==> src/rtl/dat_seq_ctrl.sv <==
// Burst reader / serialiser: on a start edge, reads `count` words from a data
// block at base + k*step and sends each as a 10-bit UART-style frame on txd.
module dat_seq_ctrl #(
  parameter int unsigned DIV    = 50,  // clocks per serial bit, 2..65535
  parameter int unsigned TO_MAX = 255  // rd_ack wait limit is TO_MAX+1 cycles
) (
  input  logic       clk,
  input  logic       rst_n,
  input  logic       start_i,
  input  logic [3:0] base_i,
  input  logic [3:0] step_i,
  input  logic [7:0] count_i,
  output logic       rd_req_o,
  output logic [7:0] rd_addr_o,
  input  logic       rd_ack_i,
  input  logic [7:0] rd_data_i,
  output logic       txd_o,
  output logic       busy_o,
  output logic       done_o,
  output logic       err_o,
  output logic [7:0] word_cnt_o
);

  localparam logic [15:0] TmrLast  = 16'(DIV - 1);
  localparam logic [15:0] WaitLast = 16'(TO_MAX);

  typedef enum logic [1:0] {StIdle, StReq, StShift, StDone} state_e;

  state_e      state_q, state_d;
  logic        start_q, start_d;
  logic        arm_q, arm_d;
  logic [7:0]  addr_q, addr_d;
  logic [3:0]  step_q, step_d;
  logic [7:0]  count_q, count_d;
  logic [7:0]  word_cnt_q, word_cnt_d;
  logic        err_q, err_d;
  logic [15:0] wait_q, wait_d;
  logic [15:0] tmr_q, tmr_d;
  logic [3:0]  bit_q, bit_d;
  logic [9:0]  frame_q, frame_d;

  logic start_edge;
  logic bit_tick;
  logic frame_end;
  logic last_word;
  logic timeout;

  // arm_q masks the first cycle after reset so a start held through reset is not an edge
  assign start_edge = start_i & ~start_q & arm_q;
  assign bit_tick   = (tmr_q == TmrLast);
  assign frame_end  = bit_tick && (bit_q == 4'd9);
  assign last_word  = ((word_cnt_q + 8'd1) == count_q);
  assign timeout    = (wait_q == WaitLast);

  // FSM state register
  always_ff @(posedge clk or negedge rst_n) begin
    if (!rst_n) begin
      state_q <= StIdle;
    end else begin
      state_q <= state_d;
    end
  end

  // FSM next-state logic
  always_comb begin
    state_d = state_q;
    unique case (state_q)
      StIdle: begin
        if (start_edge) begin
          state_d = (count_i == 8'd0) ? StDone : StReq;
        end
      end
      StReq: begin
        // an ack in the timeout cycle still wins
        if (rd_ack_i) begin
          state_d = StShift;
        end else if (timeout) begin
          state_d = StDone;
        end
      end
      StShift: begin
        if (frame_end) begin
          state_d = last_word ? StDone : StReq;
        end
      end
      StDone: state_d = StIdle;
    endcase
  end

  // FSM-decoded outputs
  always_comb begin
    rd_req_o   = (state_q == StReq);
    busy_o     = (state_q != StIdle);
    done_o     = (state_q == StDone);
    txd_o      = (state_q == StShift) ? frame_q[0] : 1'b1;
    rd_addr_o  = addr_q;
    err_o      = err_q;
    word_cnt_o = word_cnt_q;
  end

  // Datapath next-state: burst parameters, address, timers and frame shifter
  always_comb begin
    start_d    = start_i;
    arm_d      = 1'b1;
    addr_d     = addr_q;
    step_d     = step_q;
    count_d    = count_q;
    word_cnt_d = word_cnt_q;
    err_d      = err_q;
    wait_d     = wait_q;
    tmr_d      = tmr_q;
    bit_d      = bit_q;
    frame_d    = frame_q;
    unique case (state_q)
      StIdle: begin
        if (start_edge) begin
          addr_d     = {4'b0000, base_i};
          step_d     = step_i;
          count_d    = count_i;
          word_cnt_d = 8'd0;
          err_d      = 1'b0;
          wait_d     = 16'd0;
        end
      end
      StReq: begin
        if (rd_ack_i) begin
          frame_d = {1'b1, rd_data_i, 1'b0};
          tmr_d   = 16'd0;
          bit_d   = 4'd0;
          // next word's address is prepared while this one shifts out
          addr_d  = addr_q + {4'b0000, step_q};
        end else if (timeout) begin
          err_d = 1'b1;
        end else begin
          wait_d = wait_q + 16'd1;
        end
      end
      StShift: begin
        if (bit_tick) begin
          tmr_d   = 16'd0;
          frame_d = {1'b1, frame_q[9:1]};
          if (bit_q == 4'd9) begin
            bit_d      = 4'd0;
            word_cnt_d = word_cnt_q + 8'd1;
            wait_d     = 16'd0;
          end else begin
            bit_d = bit_q + 4'd1;
          end
        end else begin
          tmr_d = tmr_q + 16'd1;
        end
      end
      StDone: begin
      end
    endcase
  end

  // Datapath registers
  always_ff @(posedge clk or negedge rst_n) begin
    if (!rst_n) begin
      start_q    <= 1'b0;
      arm_q      <= 1'b0;
      addr_q     <= 8'd0;
      step_q     <= 4'd0;
      count_q    <= 8'd0;
      word_cnt_q <= 8'd0;
      err_q      <= 1'b0;
      wait_q     <= 16'd0;
      tmr_q      <= 16'd0;
      bit_q      <= 4'd0;
      frame_q    <= 10'h3ff;
    end else begin
      start_q    <= start_d;
      arm_q      <= arm_d;
      addr_q     <= addr_d;
      step_q     <= step_d;
      count_q    <= count_d;
      word_cnt_q <= word_cnt_d;
      err_q      <= err_d;
      wait_q     <= wait_d;
      tmr_q      <= tmr_d;
      bit_q      <= bit_d;
      frame_q    <= frame_d;
    end
  end

endmodule

==> config.mk <==
export PLATFORM = ihp-sg13g2
export DESIGN_NAME = dat_seq_ctrl
export DESIGN_NICKNAME = d
export VERILOG_FILES = /design/src/rtl/dat_seq_ctrl.sv
export SDC_FILE = /design/constraint.sdc
export NUM_CORES = 1
export LEC_CHECK = 0
export ABC_CLOCK_PERIOD_IN_PS = 1700
export BUFFER_PORTS_ARGS = -buffer_cell sg13g2_buf_2
export CAP_MARGIN = 0
export CORE_UTILIZATION = 59
export DETAILED_ROUTE_END_ITERATION = 8
export PLACE_DENSITY_LB_ADDON = 0.3
export SLEW_MARGIN = 40
export SYNTH_ARGS = -nofsm -noshare
export SYNTH_HDL_FRONTEND = slang
export SYNTH_SLANG_ARGS = --single-unit
==> constraint.sdc <==
create_clock -name clk -period 1.7 [get_ports clk]
set_clock_uncertainty 0.2 [all_clocks]
set_input_delay 0.34 -clock clk [delete_from_list [all_inputs] [get_ports clk]]
set_output_delay 0.34 -clock clk [all_outputs]
set_load 0.005 [all_outputs]
### Word level (Yosys, flattened, before mapping)

Cells that the tools add are included.
Widths: inputs -> output; s select.

* bits of input ports: 28
* register bits: 79
* output and inout port bits: 21
* word-level logic and storage cells: 87

* bitwise logic cells: 3
* add/subtract/negate cells: 5
* reduce and logical (&&, ||, !) cells: 16
* mux-type cells: 35
* equality and inequality tests: 16

Operators by type and width (number)
* $mux 16: 7
* $pmux 16 s3: 1
* $mux 8: 5
* $add 16x1->16 const B: 2
* $pmux 16 s2: 1
* $pmux 8 s2: 2
* $mux 10: 2
* $pmux 10 s2: 1
* $eq 16x6->1 const B: 1
* $eq 16x8->1 const B: 1
* $mux 2: 6
* $mux 4: 3
* $ne 2x2->1 const B: 5
* $reduce_and 3->1: 3
* $add 8x1->8 const B: 1
* $add 8x4->8: 1
* $eq 8x8->1: 1
* $logic_not 8->1: 1
* $pmux 2 s4: 1
* $pmux 4 s2: 1
* $reduce_and 4->1: 2
* $reduce_bool 2->1: 4
* $ne 2x1->1 const B: 3
* $reduce_and 6->1: 1
* other kinds (13): 19

### Depth between registers and ports, before layout

Gate-level depths: netlist of the first run.

* word-level depth: 5
* gate-level depth with buffers: 10
* depth with buffers taken out: 8

### Worst setup path after synthesis of the first run

OpenSTA, ideal clock, no wires.

* path kind: register to register
* start point: register wait_q[1]
* end point: register wait_q[15]
* data required time: 1.379 ns
* slack: 0.216 ns
* setup time: 0.121 ns
* arrival: 1.163 ns
* stages on the path, launching flop included: 8
* period minus slack after synthesis: 1.484 ns
* path buffers: 1
* cell sequence: dfrbpq_1 -> and4_1 -> buf_8 -> nand4_1 -> nor3_2 -> nand4_1 -> or3_1 -> a21oi_2

* cells in the longest elaborated chain, start to end: 4
* elaborated cells between the ends (all ways): 7
* classes of those cells: add/sub (1); eq/ne (2); mux (3); reduce/logical (1)

Ends and longest elaborated chain
* start: declaration: RTL line 37 `logic [15:0] wait_q, wait_d;`
* start signal: assignment: RTL line 180 `wait_q <= wait_d;`
* $add 16x1->16: RTL line 135 `wait_d = wait_q + 16'd1;`
* $mux 16: RTL line 132 `end else if (timeout) begin`
* $mux 16: RTL line 126 `if (rd_ack_i) begin`
* $pmux 16 s3: RTL line 114 `unique case (state_q)`

Parallel ways exist; a longest one is shown, timed or not. The select of a mux whose other input is x is not followed.
A chain may end at the register's enable or synchronous reset.

### Worst setup path after layout of the first run

* start point: input start_i
* end point: register word_cnt_q[7], in the netlist word_cnt_o[7]

* cells in the longest elaborated chain, start to end: 4

Ends and longest elaborated chain
* start: declaration: RTL line 9 `input logic start_i,`
* $and 1x1->1 (2 in a row): RTL line 49 `assign start_edge = start_i & ~start_q & arm_q;`
* $ne 2x2->1 (no source line)
* $reduce_and 4->1 (no source line)
* end signal: assignment: RTL line 178 `word_cnt_q <= word_cnt_d;`
* end: declaration: RTL line 35 `logic [7:0] word_cnt_q, word_cnt_d;`

No other way between the ends.

==> results of run 1 <==
==> how the worst max path moves through the flow <==
| stage | startpoint | endpoint | slack (ns) |
|---|---|---|---|
| after floorplan | rd_ack_i | tmr_q[12] | 0.22 |
| after global placement | start_i | wait_q[11] | 0.12 |
| after detailed placement | start_i | wait_q[13] | 0.08 |
| after CTS | state_q[1] | txd_o | 0.03 |
| after global routing | start_i | wait_q[5] | 0.02 |
| final | start_i | word_cnt_o[7] | 0.07 |
==> state kept, by name (all words and copies together), names as in the netlist <==
register,count
err_o,1
state_q,2
word_cnt_o,8
arm_q,1
step_q,4
start_q,1
count_q,8
frame_q,9
wait_q,16
bit_q,4
tmr_q,16
rd_addr_o,8
==> cell usage after synthesis, types with 2 or more instances <==
library cell and n:
buf_2 11, or3_1 2, nor4_2 2, a21oi_1 13
nand2_1 35, nor4_1 7, or4_1 3, xnor2_1 15
nand3b_1 10, and2_1 10, nor2b_1 5, o21ai_1 36
nand3_1 15, xor2_1 23, nor2_2 2, nor3_2 2
nor2_1 53, inv_1 18, and3_1 3, nand2b_1 8
nand4_1 14, a21oi_2 3, a21o_1 4, or2_1 6
a221oi_1 8, mux2_1 15, buf_4 2, buf_8 2
a22oi_1 5, buf_1 8, and4_1 6, dfrbpq_1 78
nor3_1 9
==> final cells by class <==
cell class                 instances  area [um2]  share of cell area
tie                                1        7.26            0.000820
sequential                        78        3820               0.432
inverter                          20         127              0.0144
multi-input combinational        317        3340               0.378
clock inverter                     2        10.9             0.00123
clock buffer                      17         392              0.0443
timing repair buffer             117        1150               0.130
==> repair_timing <==
item	in CTS	in global routing
setup buffers	0	6
hold buffers	18	3
resized for setup	0	2
hold endpoints to repair	18	3
setup endpoints to repair	0	2
==> critical path, stage by stage <==
cell and delay (ns):
dlygate4sd3_1 0.34, buf_2 0.08, nand3b_1 0.14, or2_1 0.15, o21ai_1 0.06, nor2b_2 0.17, buf_1 0.15, a21oi_1 0.09
o21ai_1 0.11
==> where the power goes <==
group / internal [mW] / switching (mW) / total [mW]
registers: 3.08 / 0.264 / 3.35
logic: 0.652 / 0.747 / 1.40
clock network: 0.712 / 0.465 / 1.18
total: 4.45 / 1.48 / 5.93
==> stage by stage <==
stage / util / worst slack [ns] / hold WS [ns]
floorplan: - / 0.216 / 0.0625
global placement: 0.652 / 0.117 / 0.0775
detailed placement: 0.652 / 0.0818 / 0.0807
CTS: 0.708 / 0.0317 / 0.00416
global route: 0.716 / 0.0244 / 0.0244
finish: 0.716 / 0.0746 / 0.0505
==> layer usage <==
metal   share of wire  up-vias  GRT usage
Metal1              -     1800          -
Metal2           0.52     1551      0.215
Metal3           0.45       77      0.132
Metal5              0        -          0
Metal4          0.025        0          0
==> kinds of logic (layout without fill, tap and decap cells) <==
group / after synthesis / in the layout
compound gates: 69 / 69
simple gates: 195 / 195
other cells: 1 / 1
mux: 15 / 15
buf+inv: 44 / 156
xor+xnor: 38 / 38
flops: 78 / 78
==> flow_summary.yaml, run 1 <==
status:
  status: "finished, violations left"
  violations: "max-fanout violations"
logic_synthesis:
  synth_nets: 468
  postSynthRegisterBits: 78
  ys_warn_count: 1
  yosys.area.top_type: "dfrbpq_1"
  synth.avg_cell_area_um2: 17.2
  synth_cells: 440
  seq_area_frac_synth: 0.505
  synth_compound_area_frac: 0.0937
  synthXorXnorAreaFrac: 0.0728
  synthFlopType: "dfrbpq_1"
  ys_types: 40
  synth_mux_area_frac: 0.0359
  synth_top_area_frac: 0.505
  synth_comb_area_leader: "simple AND/OR/NAND/NOR gates"
  synth-simple-area-share: 0.238
  ys_top_cells_by_area: "dfrbpq_1 (50%), nor2_1 (5.1%), xor2_1 (4.4%), o21ai_1 (4.3%), mux2_1 (3.6%)"
  synth_area_um2: 7570
layout:
  final_cell_area_um2: 8850
  nNetsFinal: 580
  final_cell_mix: "dfrbpq_1 (77), buf_2 (56), nor2_1 (52), buf_1 (39), o21ai_1 (36)"
  final_common_cell: "dfrbpq_1"
  area_growth_syn_to_layout_pct: 16.9
  final_cells: 552
  n_fill_cell: 554
  diodes: 0
  drive_gt1_frac: 0.163
worst_setup_path:
  crit_type: "in2reg"
  r2r-end: "word_cnt_o[2]"
  reg2reg_slack_ns: 0.13
  end_kind: "flip-flop"
  crit_fanout: 5
  startpoint_type: "primary input"
  reg2reg_from: "tmr_q[10]"
  arrival_ns: 1.62
  reg2reg_depth: 8
  crit_required_ns: 1.69
clock_tree:
  cts_buffers: 17
  clkTransAtPathRegs_ns: 0.03
  htree_levels: 4
  cts_tree: "done"
  cts.sinks: 78
  cts_root_buf: "buf_4"
  clk_latency_ns: 0.34
  max-clock-path-buffers: 2
routing:
  drtIter0Drc: 212
  vias: 3428
  metal2_length_mm: 6.92
  dr_wl_metal3_mm: 5.95
  vias_per_cell: 6.21
  drcViolationCount: 0
  finalWirelength_mm: 13.2
  dr.pass1.iters: 4
  wl_per_cell_um: 23.9
  antenna_left: 0
  wl_metal4_um: 335
timing:
  tns_ns: 0
  worst_pin_slew_ns: 0.249
  relSlewSlack: 0.901
  setup_violations: 0
  drv_slew: 0
  finalCriticalPeriod_ns: 1.63
  max_freq_ghz: 0.615
  fin_crit_sh: 0.956
  finalHoldViolations: 0
  grt_setup_unrepaired: "no"
  drv_fanout: 1
floorplan:
  die_area_um2: 22000
  num_rows: 29
  die_y_um: 148
  top_level_ports: 49
  die_x_um: 148
  start_util: 0.612
  taps: 0
  core_area_um2: 12400
run:
  maxCapViolCount: 0
power_and_ir_drop:
  peakVddDrop_v: 0.00929
  power.leakage_nw: 277
  total_power_mw: 5.93
  power_density_nw_per_um2: 670
global_routing:
  grt_pass1_wl_mm: 21.3
  gr-usage-all-layers: 0.0843
  grt_pass1_vias: 3457
  antenna_found_initial: 0
  grt_max_degree: 17
  overflow: 0
placement:
  portBuffers: 48
  dp_hpwl_mm: 9.76
  placement.cell_area_um2: 8060
  place_congestion: 0.519
  dp.cells: 506
hold_path:
  hp-class: "in2async"
Power figures use the tool's default switching activity.
==> inputs of run 2 (changes only) <==
--- a/config.mk
+++ b/config.mk
@@ -8,6 +8,7 @@
 export ABC_CLOCK_PERIOD_IN_PS = 1700
 export BUFFER_PORTS_ARGS = -buffer_cell sg13g2_buf_2
 export CAP_MARGIN = 0
+export CORE_ASPECT_RATIO = 0.8
 export CORE_UTILIZATION = 59
 export DETAILED_ROUTE_END_ITERATION = 8
 export PLACE_DENSITY_LB_ADDON = 0.3
==> run 2 against run 1 <==
The flow still finishes with violations (max-fanout violations). Clock power barely moved. Flip-flop and latch count did not move. First-iteration DRC count fell by 8.0%. Combinational power barely moved. Register-to-register slack got worse by 0.06 ns. Count of clock-buffer cells in the layout did not move. Power rose by 0.47%.
==> flow_summary.yaml, run 2 (synthesized netlist as in run 1, its figures left out) <==
status:
  status: "finished, violations left"
  violations: "max-fanout violations"
routing:
  drtIter0Drc: 195
  wl_per_cell_um: 25.0
  finalWirelength_mm: 13.7
  drcViolationCount: 0
  dr.pass1.iters: 4
  antenna_left: 0
  vias: 3475
  vias_per_cell: 6.32
hold_path:
  hp-class: "in2reg"
worst_setup_path:
  crit_fanout: 7
  crit_type: "reg2reg"
  crit_chain: "or4_1, nor4_2, a21oi_2, buf_2, nor2_2, nand4_1, o21ai_1"
  arrival_ns: 1.63
  slowest_stage: "or4_1"
  cp_slowest_stage_delay_ns: 0.23
  end_kind: "flip-flop"
  reg2reg_slack_ns: 0.07
  crit_family: "simple AND/OR/NAND/NOR gates"
  crit_required_ns: 1.70
  cp_num_buf_inv: 1
  startpoint_type: "flip-flop"
global_routing:
  antenna_found_initial: 0
  grt_pass1_wl_mm: 22.0
  overflow: 0
  gr-usage-all-layers: 0.0877
  grt_max_degree: 17
  grt_pass1_vias: 3577
floorplan:
  top_level_ports: 49
  die_y_um: 136
  die_x_um: 162
  num_rows: 26
  start_util: 0.610
  taps: 0
  die_area_um2: 22000
  core_area_um2: 12400
layout:
  multi_input_area_um2: 3350
  register_area_um2: 3820
  final_util: 0.714
  drive_gt1_frac: 0.162
  area_growth_syn_to_layout_pct: 17.0
  nNetsFinal: 578
  diodes: 0
  final_cell_mix: "dfrbpq_1 (78), buf_2 (54), nor2_1 (52), buf_1 (38), o21ai_1 (36)"
  n_fill_cell: 549
  reg_top3: "tmr_q (16), wait_q (16), frame_q (9)"
  final_common_cell: "dfrbpq_1"
  final_cell_area_um2: 8860
timing:
  finalCriticalPeriod_ns: 1.63
  max_freq_ghz: 0.613
  drv_slew: 0
  relSlewSlack: 0.895
  drv_fanout: 1
  tns_ns: 0
  setup_violations: 0
  worst_pin_slew_ns: 0.263
  fin_crit_sh: 0.959
  finalHoldViolations: 0
  setup_ws_ns: 0.0692
  grt_setup_unrepaired: "no"
clock_tree:
  htree_levels: 4
  cts_tree: "done"
  cts_root_buf: "buf_4"
  max-clock-path-buffers: 2
  clkTransAtPathRegs_ns: 0.03
  clk_latency_ns: 0.33
  cts_buffers: 17
  cts.sinks: 78
run:
  maxCapViolCount: 0
placement:
  place_congestion: 0.512
  portBuffers: 48
  dp_hpwl_mm: 10.2
  place_ws_ns: 0.0695
  placement.cell_area_um2: 8060
power_and_ir_drop:
  power.leakage_nw: 284
  peakVddDrop_v: 0.0141
  power_density_nw_per_um2: 672
==> run 2: cell types whose count changed in the layout (fill, tap and decap cells not counted) <==
| cell | change |
|---|---|
| buf_2 | -2 |
| dfrbpq_2 | -1 |
| buf_8 | +2 |
| buf_4 | -1 |
| buf_1 | -1 |
| nand2_2 | +1 |
| nand2_1 | -1 |
| dfrbpq_1 | +1 |
==> run 2: layer usage <==
metal   routed length (um)  vias to the layer above  part of all wire  GRT usage
Metal3                6120                      100              0.45      0.140
Metal1                   -                     1800                 -          -
Metal5                   6                        -           0.00044          0
Metal2                7220                     1573              0.53      0.221
Metal4                 378                        2             0.028          0
==> run 2: per-stage QoR <==
stage / power (mW) / hold slack, ns / std cells
after floorplan: 4.34 / 0.0625 / 440
after global placement: 4.65 / 0.0736 / 506
after detailed placement: 4.73 / 0.0781 / 506
after CTS: 5.93 / 0.00267 / 541
after global routing: 6.26 / 0.00464 / 550
final: 5.95 / 0.0293 / 550
==> run 2: final timing paths <==
path                            cells past startpoint  startpoint         end
worst max-delay path                                7    tmr_q[9]    bit_q[1]
worst min-delay path                                2  count_i[7]  count_q[7]
worst max register to register                      7    tmr_q[9]    bit_q[1]
worst min register to register                      2       err_o       err_o
max in group asynchronous                           4       rst_n  count_q[4]
min in group asynchronous                           2       rst_n   step_q[2]
==> run 2: final cells by class <==
cell class / count / area share
tie: 1 / 0.000819
sequential: 78 / 0.431
timing repair buffer: 115 / 0.130
multi-input combinational: 317 / 0.378
inverter: 20 / 0.0143
clock buffer: 17 / 0.0442
clock inverter: 2 / 0.00123
==> run 2: timing repair <==
action | in CTS | in global routing
endpoints found under the hold margin | 17 | 5
setup endpoints to repair | 0 | 10
hold buffers | 16 | 5
setup buffers | 0 | 4
resized for setup | 0 | 2
==> run 2: report_power, final <==
part	switching (mW)	internal (mW)
combinational	0.761	0.666
clock	0.458	0.712
sequential	0.274	3.08
==> inputs of run 3 (changes only) <==
--- a/config.mk
+++ b/config.mk
@@ -8,9 +8,10 @@
 export ABC_CLOCK_PERIOD_IN_PS = 1700
 export BUFFER_PORTS_ARGS = -buffer_cell sg13g2_buf_2
 export CAP_MARGIN = 0
-export CORE_ASPECT_RATIO = 0.8
+export CORE_MARGIN = 25
 export CORE_UTILIZATION = 59
 export DETAILED_ROUTE_END_ITERATION = 8
+export GPL_TIMING_DRIVEN = 0
 export PLACE_DENSITY_LB_ADDON = 0.3
 export SLEW_MARGIN = 40
 export SYNTH_ARGS = -nofsm -noshare
==> run 3 against run 2 <==
The flow still finishes with violations (max-fanout violations). Wire length grew 7.9%. Global-route usage shrank 1.2 points. Cell count grew 3.6%. Setup slack lost 0.018 ns. Maximum frequency shrank 1.1%. Die area grew 21%. Utilization grew 3.1 points. Power grew 4.1%. Final area grew 3.9%. Via count grew 5.4%. Sequential share of layout area shrank 1.6 points. Critical endpoint is now state_q[1]. Combinational power grew 17%.
==> flow_summary.yaml, run 3 (synthesized netlist as in run 1, its figures left out) <==
hold_path:
  hp-class: "in2reg"
routing:
  drtIter0Drc: 258
  vias_per_cell: 6.43
  drcViolationCount: 0
  wl_per_cell_um: 26.0
  wl_metal4_um: 522
  metal2_length_mm: 7.65
  antenna_left: 0
  vias: 3664
  finalWirelength_mm: 14.8
  dr.pass1.iters: 4
  dr_wl_metal3_mm: 6.60
clock_tree:
  max-clock-path-buffers: 2
  cts_root_buf: "buf_4"
  cts_buffers: 17
  htree_levels: 4
  clk_latency_ns: 0.33
  clkTransAtPathRegs_ns: 0.03
  cts_tree: "done"
  cts.sinks: 78
layout:
  drive_gt1_frac: 0.196
  final_common_cell: "dfrbpq_1"
  final_cell_mix: "dfrbpq_1 (77), buf_2 (62), nor2_1 (53), buf_1 (38), o21ai_1 (36)"
  diodes: 0
  area_growth_syn_to_layout_pct: 21.6
  n_fill_cell: 516
  reg_top3: "tmr_q (16), wait_q (16), frame_q (9)"
  nNetsFinal: 598
worst_setup_path:
  crit_type: "reg2reg"
  crit_required_ns: 1.69
  startpoint_type: "flip-flop"
  arrival_ns: 1.64
  crit_fanout: 8
  end_kind: "flip-flop"
floorplan:
  core_area_um2: 12400
  die_y_um: 163
  top_level_ports: 49
  start_util: 0.612
  num_rows: 29
  die_area_um2: 26700
  taps: 0
  die_x_um: 163
power_and_ir_drop:
  peakVddDrop_v: 0.00883
  power.leakage_nw: 270
  power_density_nw_per_um2: 673
  total_power_mw: 6.20
placement:
  place_congestion: 0.526
  portBuffers: 48
  dp_hpwl_mm: 10.8
status:
  violations: "max-fanout violations"
  status: "finished, violations left"
timing:
  tns_ns: 0
  fin_crit_sh: 0.970
  relSlewSlack: 0.892
  setup_violations: 0
  max_freq_ghz: 0.607
  drv_fanout: 1
  drv_slew: 0
  finalHoldViolations: 0
  worst_pin_slew_ns: 0.270
  finalCriticalPeriod_ns: 1.65
global_routing:
  grt_pass1_wl_mm: 22.9
  overflow: 0
  gr-usage-all-layers: 0.0755
  antenna_found_initial: 0
  grt_pass1_vias: 3584
  grt_max_degree: 17
run:
  maxCapViolCount: 0
## run 3: cell types whose count changed in the layout (fill, tap and decap cells not counted), moves of 2 or more
cell,change
buf_8,+8
buf_4,+5
buf_2,+8
dlygate4sd3_1,-2
## run 3: per-layer routing
| layer | vias up | track usage | part of all wire |
|---|---|---|---|
| Metal3 | 96 | 0.121 | 0.45 |
| Metal4 | 6 | 0.00326 | 0.035 |
| Metal1 | 1836 | - | - |
| Metal2 | 1726 | 0.185 | 0.52 |
| Metal5 | - | 0 | 0.0027 |
## run 3: worst paths after layout
kind	slack, ns	depth (start not counted)	from	endpoint
worst min register to register	0.08	2	frame_q[8]	frame_q[8]
max in group asynchronous	0.45	4	rst_n	tmr_q[12]
worst max register to register	0.05	10	word_cnt_o[0]	state_q[1]
worst max-delay path	0.05	10	word_cnt_o[0]	state_q[1]
min in group asynchronous	0.23	2	rst_n	word_cnt_o[7]
worst min-delay path	0.02	2	count_i[5]	count_q[5]
## run 3: cell type report
type / instances / area, um2 / share of cell area
flip-flops and latches: 78 / 3820 / 0.415
multi-input cells: 317 / 3350 / 0.363
repair buffers: 113 / 1200 / 0.130
clock buffers: 17 / 392 / 0.0426
plain buffers: 22 / 305 / 0.0331
inverters: 20 / 127 / 0.0138
clock inverters: 2 / 10.9 / 0.00118
tie cells: 1 / 7.26 / 0.000788
## run 3: per-stage QoR
stage	std cells	util	worst slack [ns]	hold WS, ns	area [um2]
floorplan	440	-	0.216	0.0625	7570
global placement	488	0.648	-0.0499	0.0719	8010
detailed placement	512	0.662	-0.575	0.0774	8180
CTS	549	0.723	0.00483	0.00280	8940
global route	570	0.745	-0.0292	0.00620	9210
finish	570	0.745	0.0516	0.0216	9210
## run 3: power breakdown
group | internal, mW | switching (mW)
Clock | 0.712 | 0.474
Combinational | 0.841 | 0.842
Sequential | 3.08 | 0.247
## run 3: worst max-delay path: stages (launching register included)
cell and delay (ns):
dfrbpq_1 0.18, buf_2 0.08, buf_4 0.11, and4_1 0.14, buf_4 0.12, and3_1 0.14, buf_4 0.11, nand4_1 0.11
nand3b_1 0.08, nand4_1 0.13, a22oi_1 0.11
## run 3: repair_timing
action / in CTS / in global routing
setup buffers: 4 / 18
pin swaps: 2 / 10
hold buffers: 15 / 4
hold endpoints to repair: 15 / 4
resized for setup: 20 / 14
endpoints found under the setup margin: 53 / 36
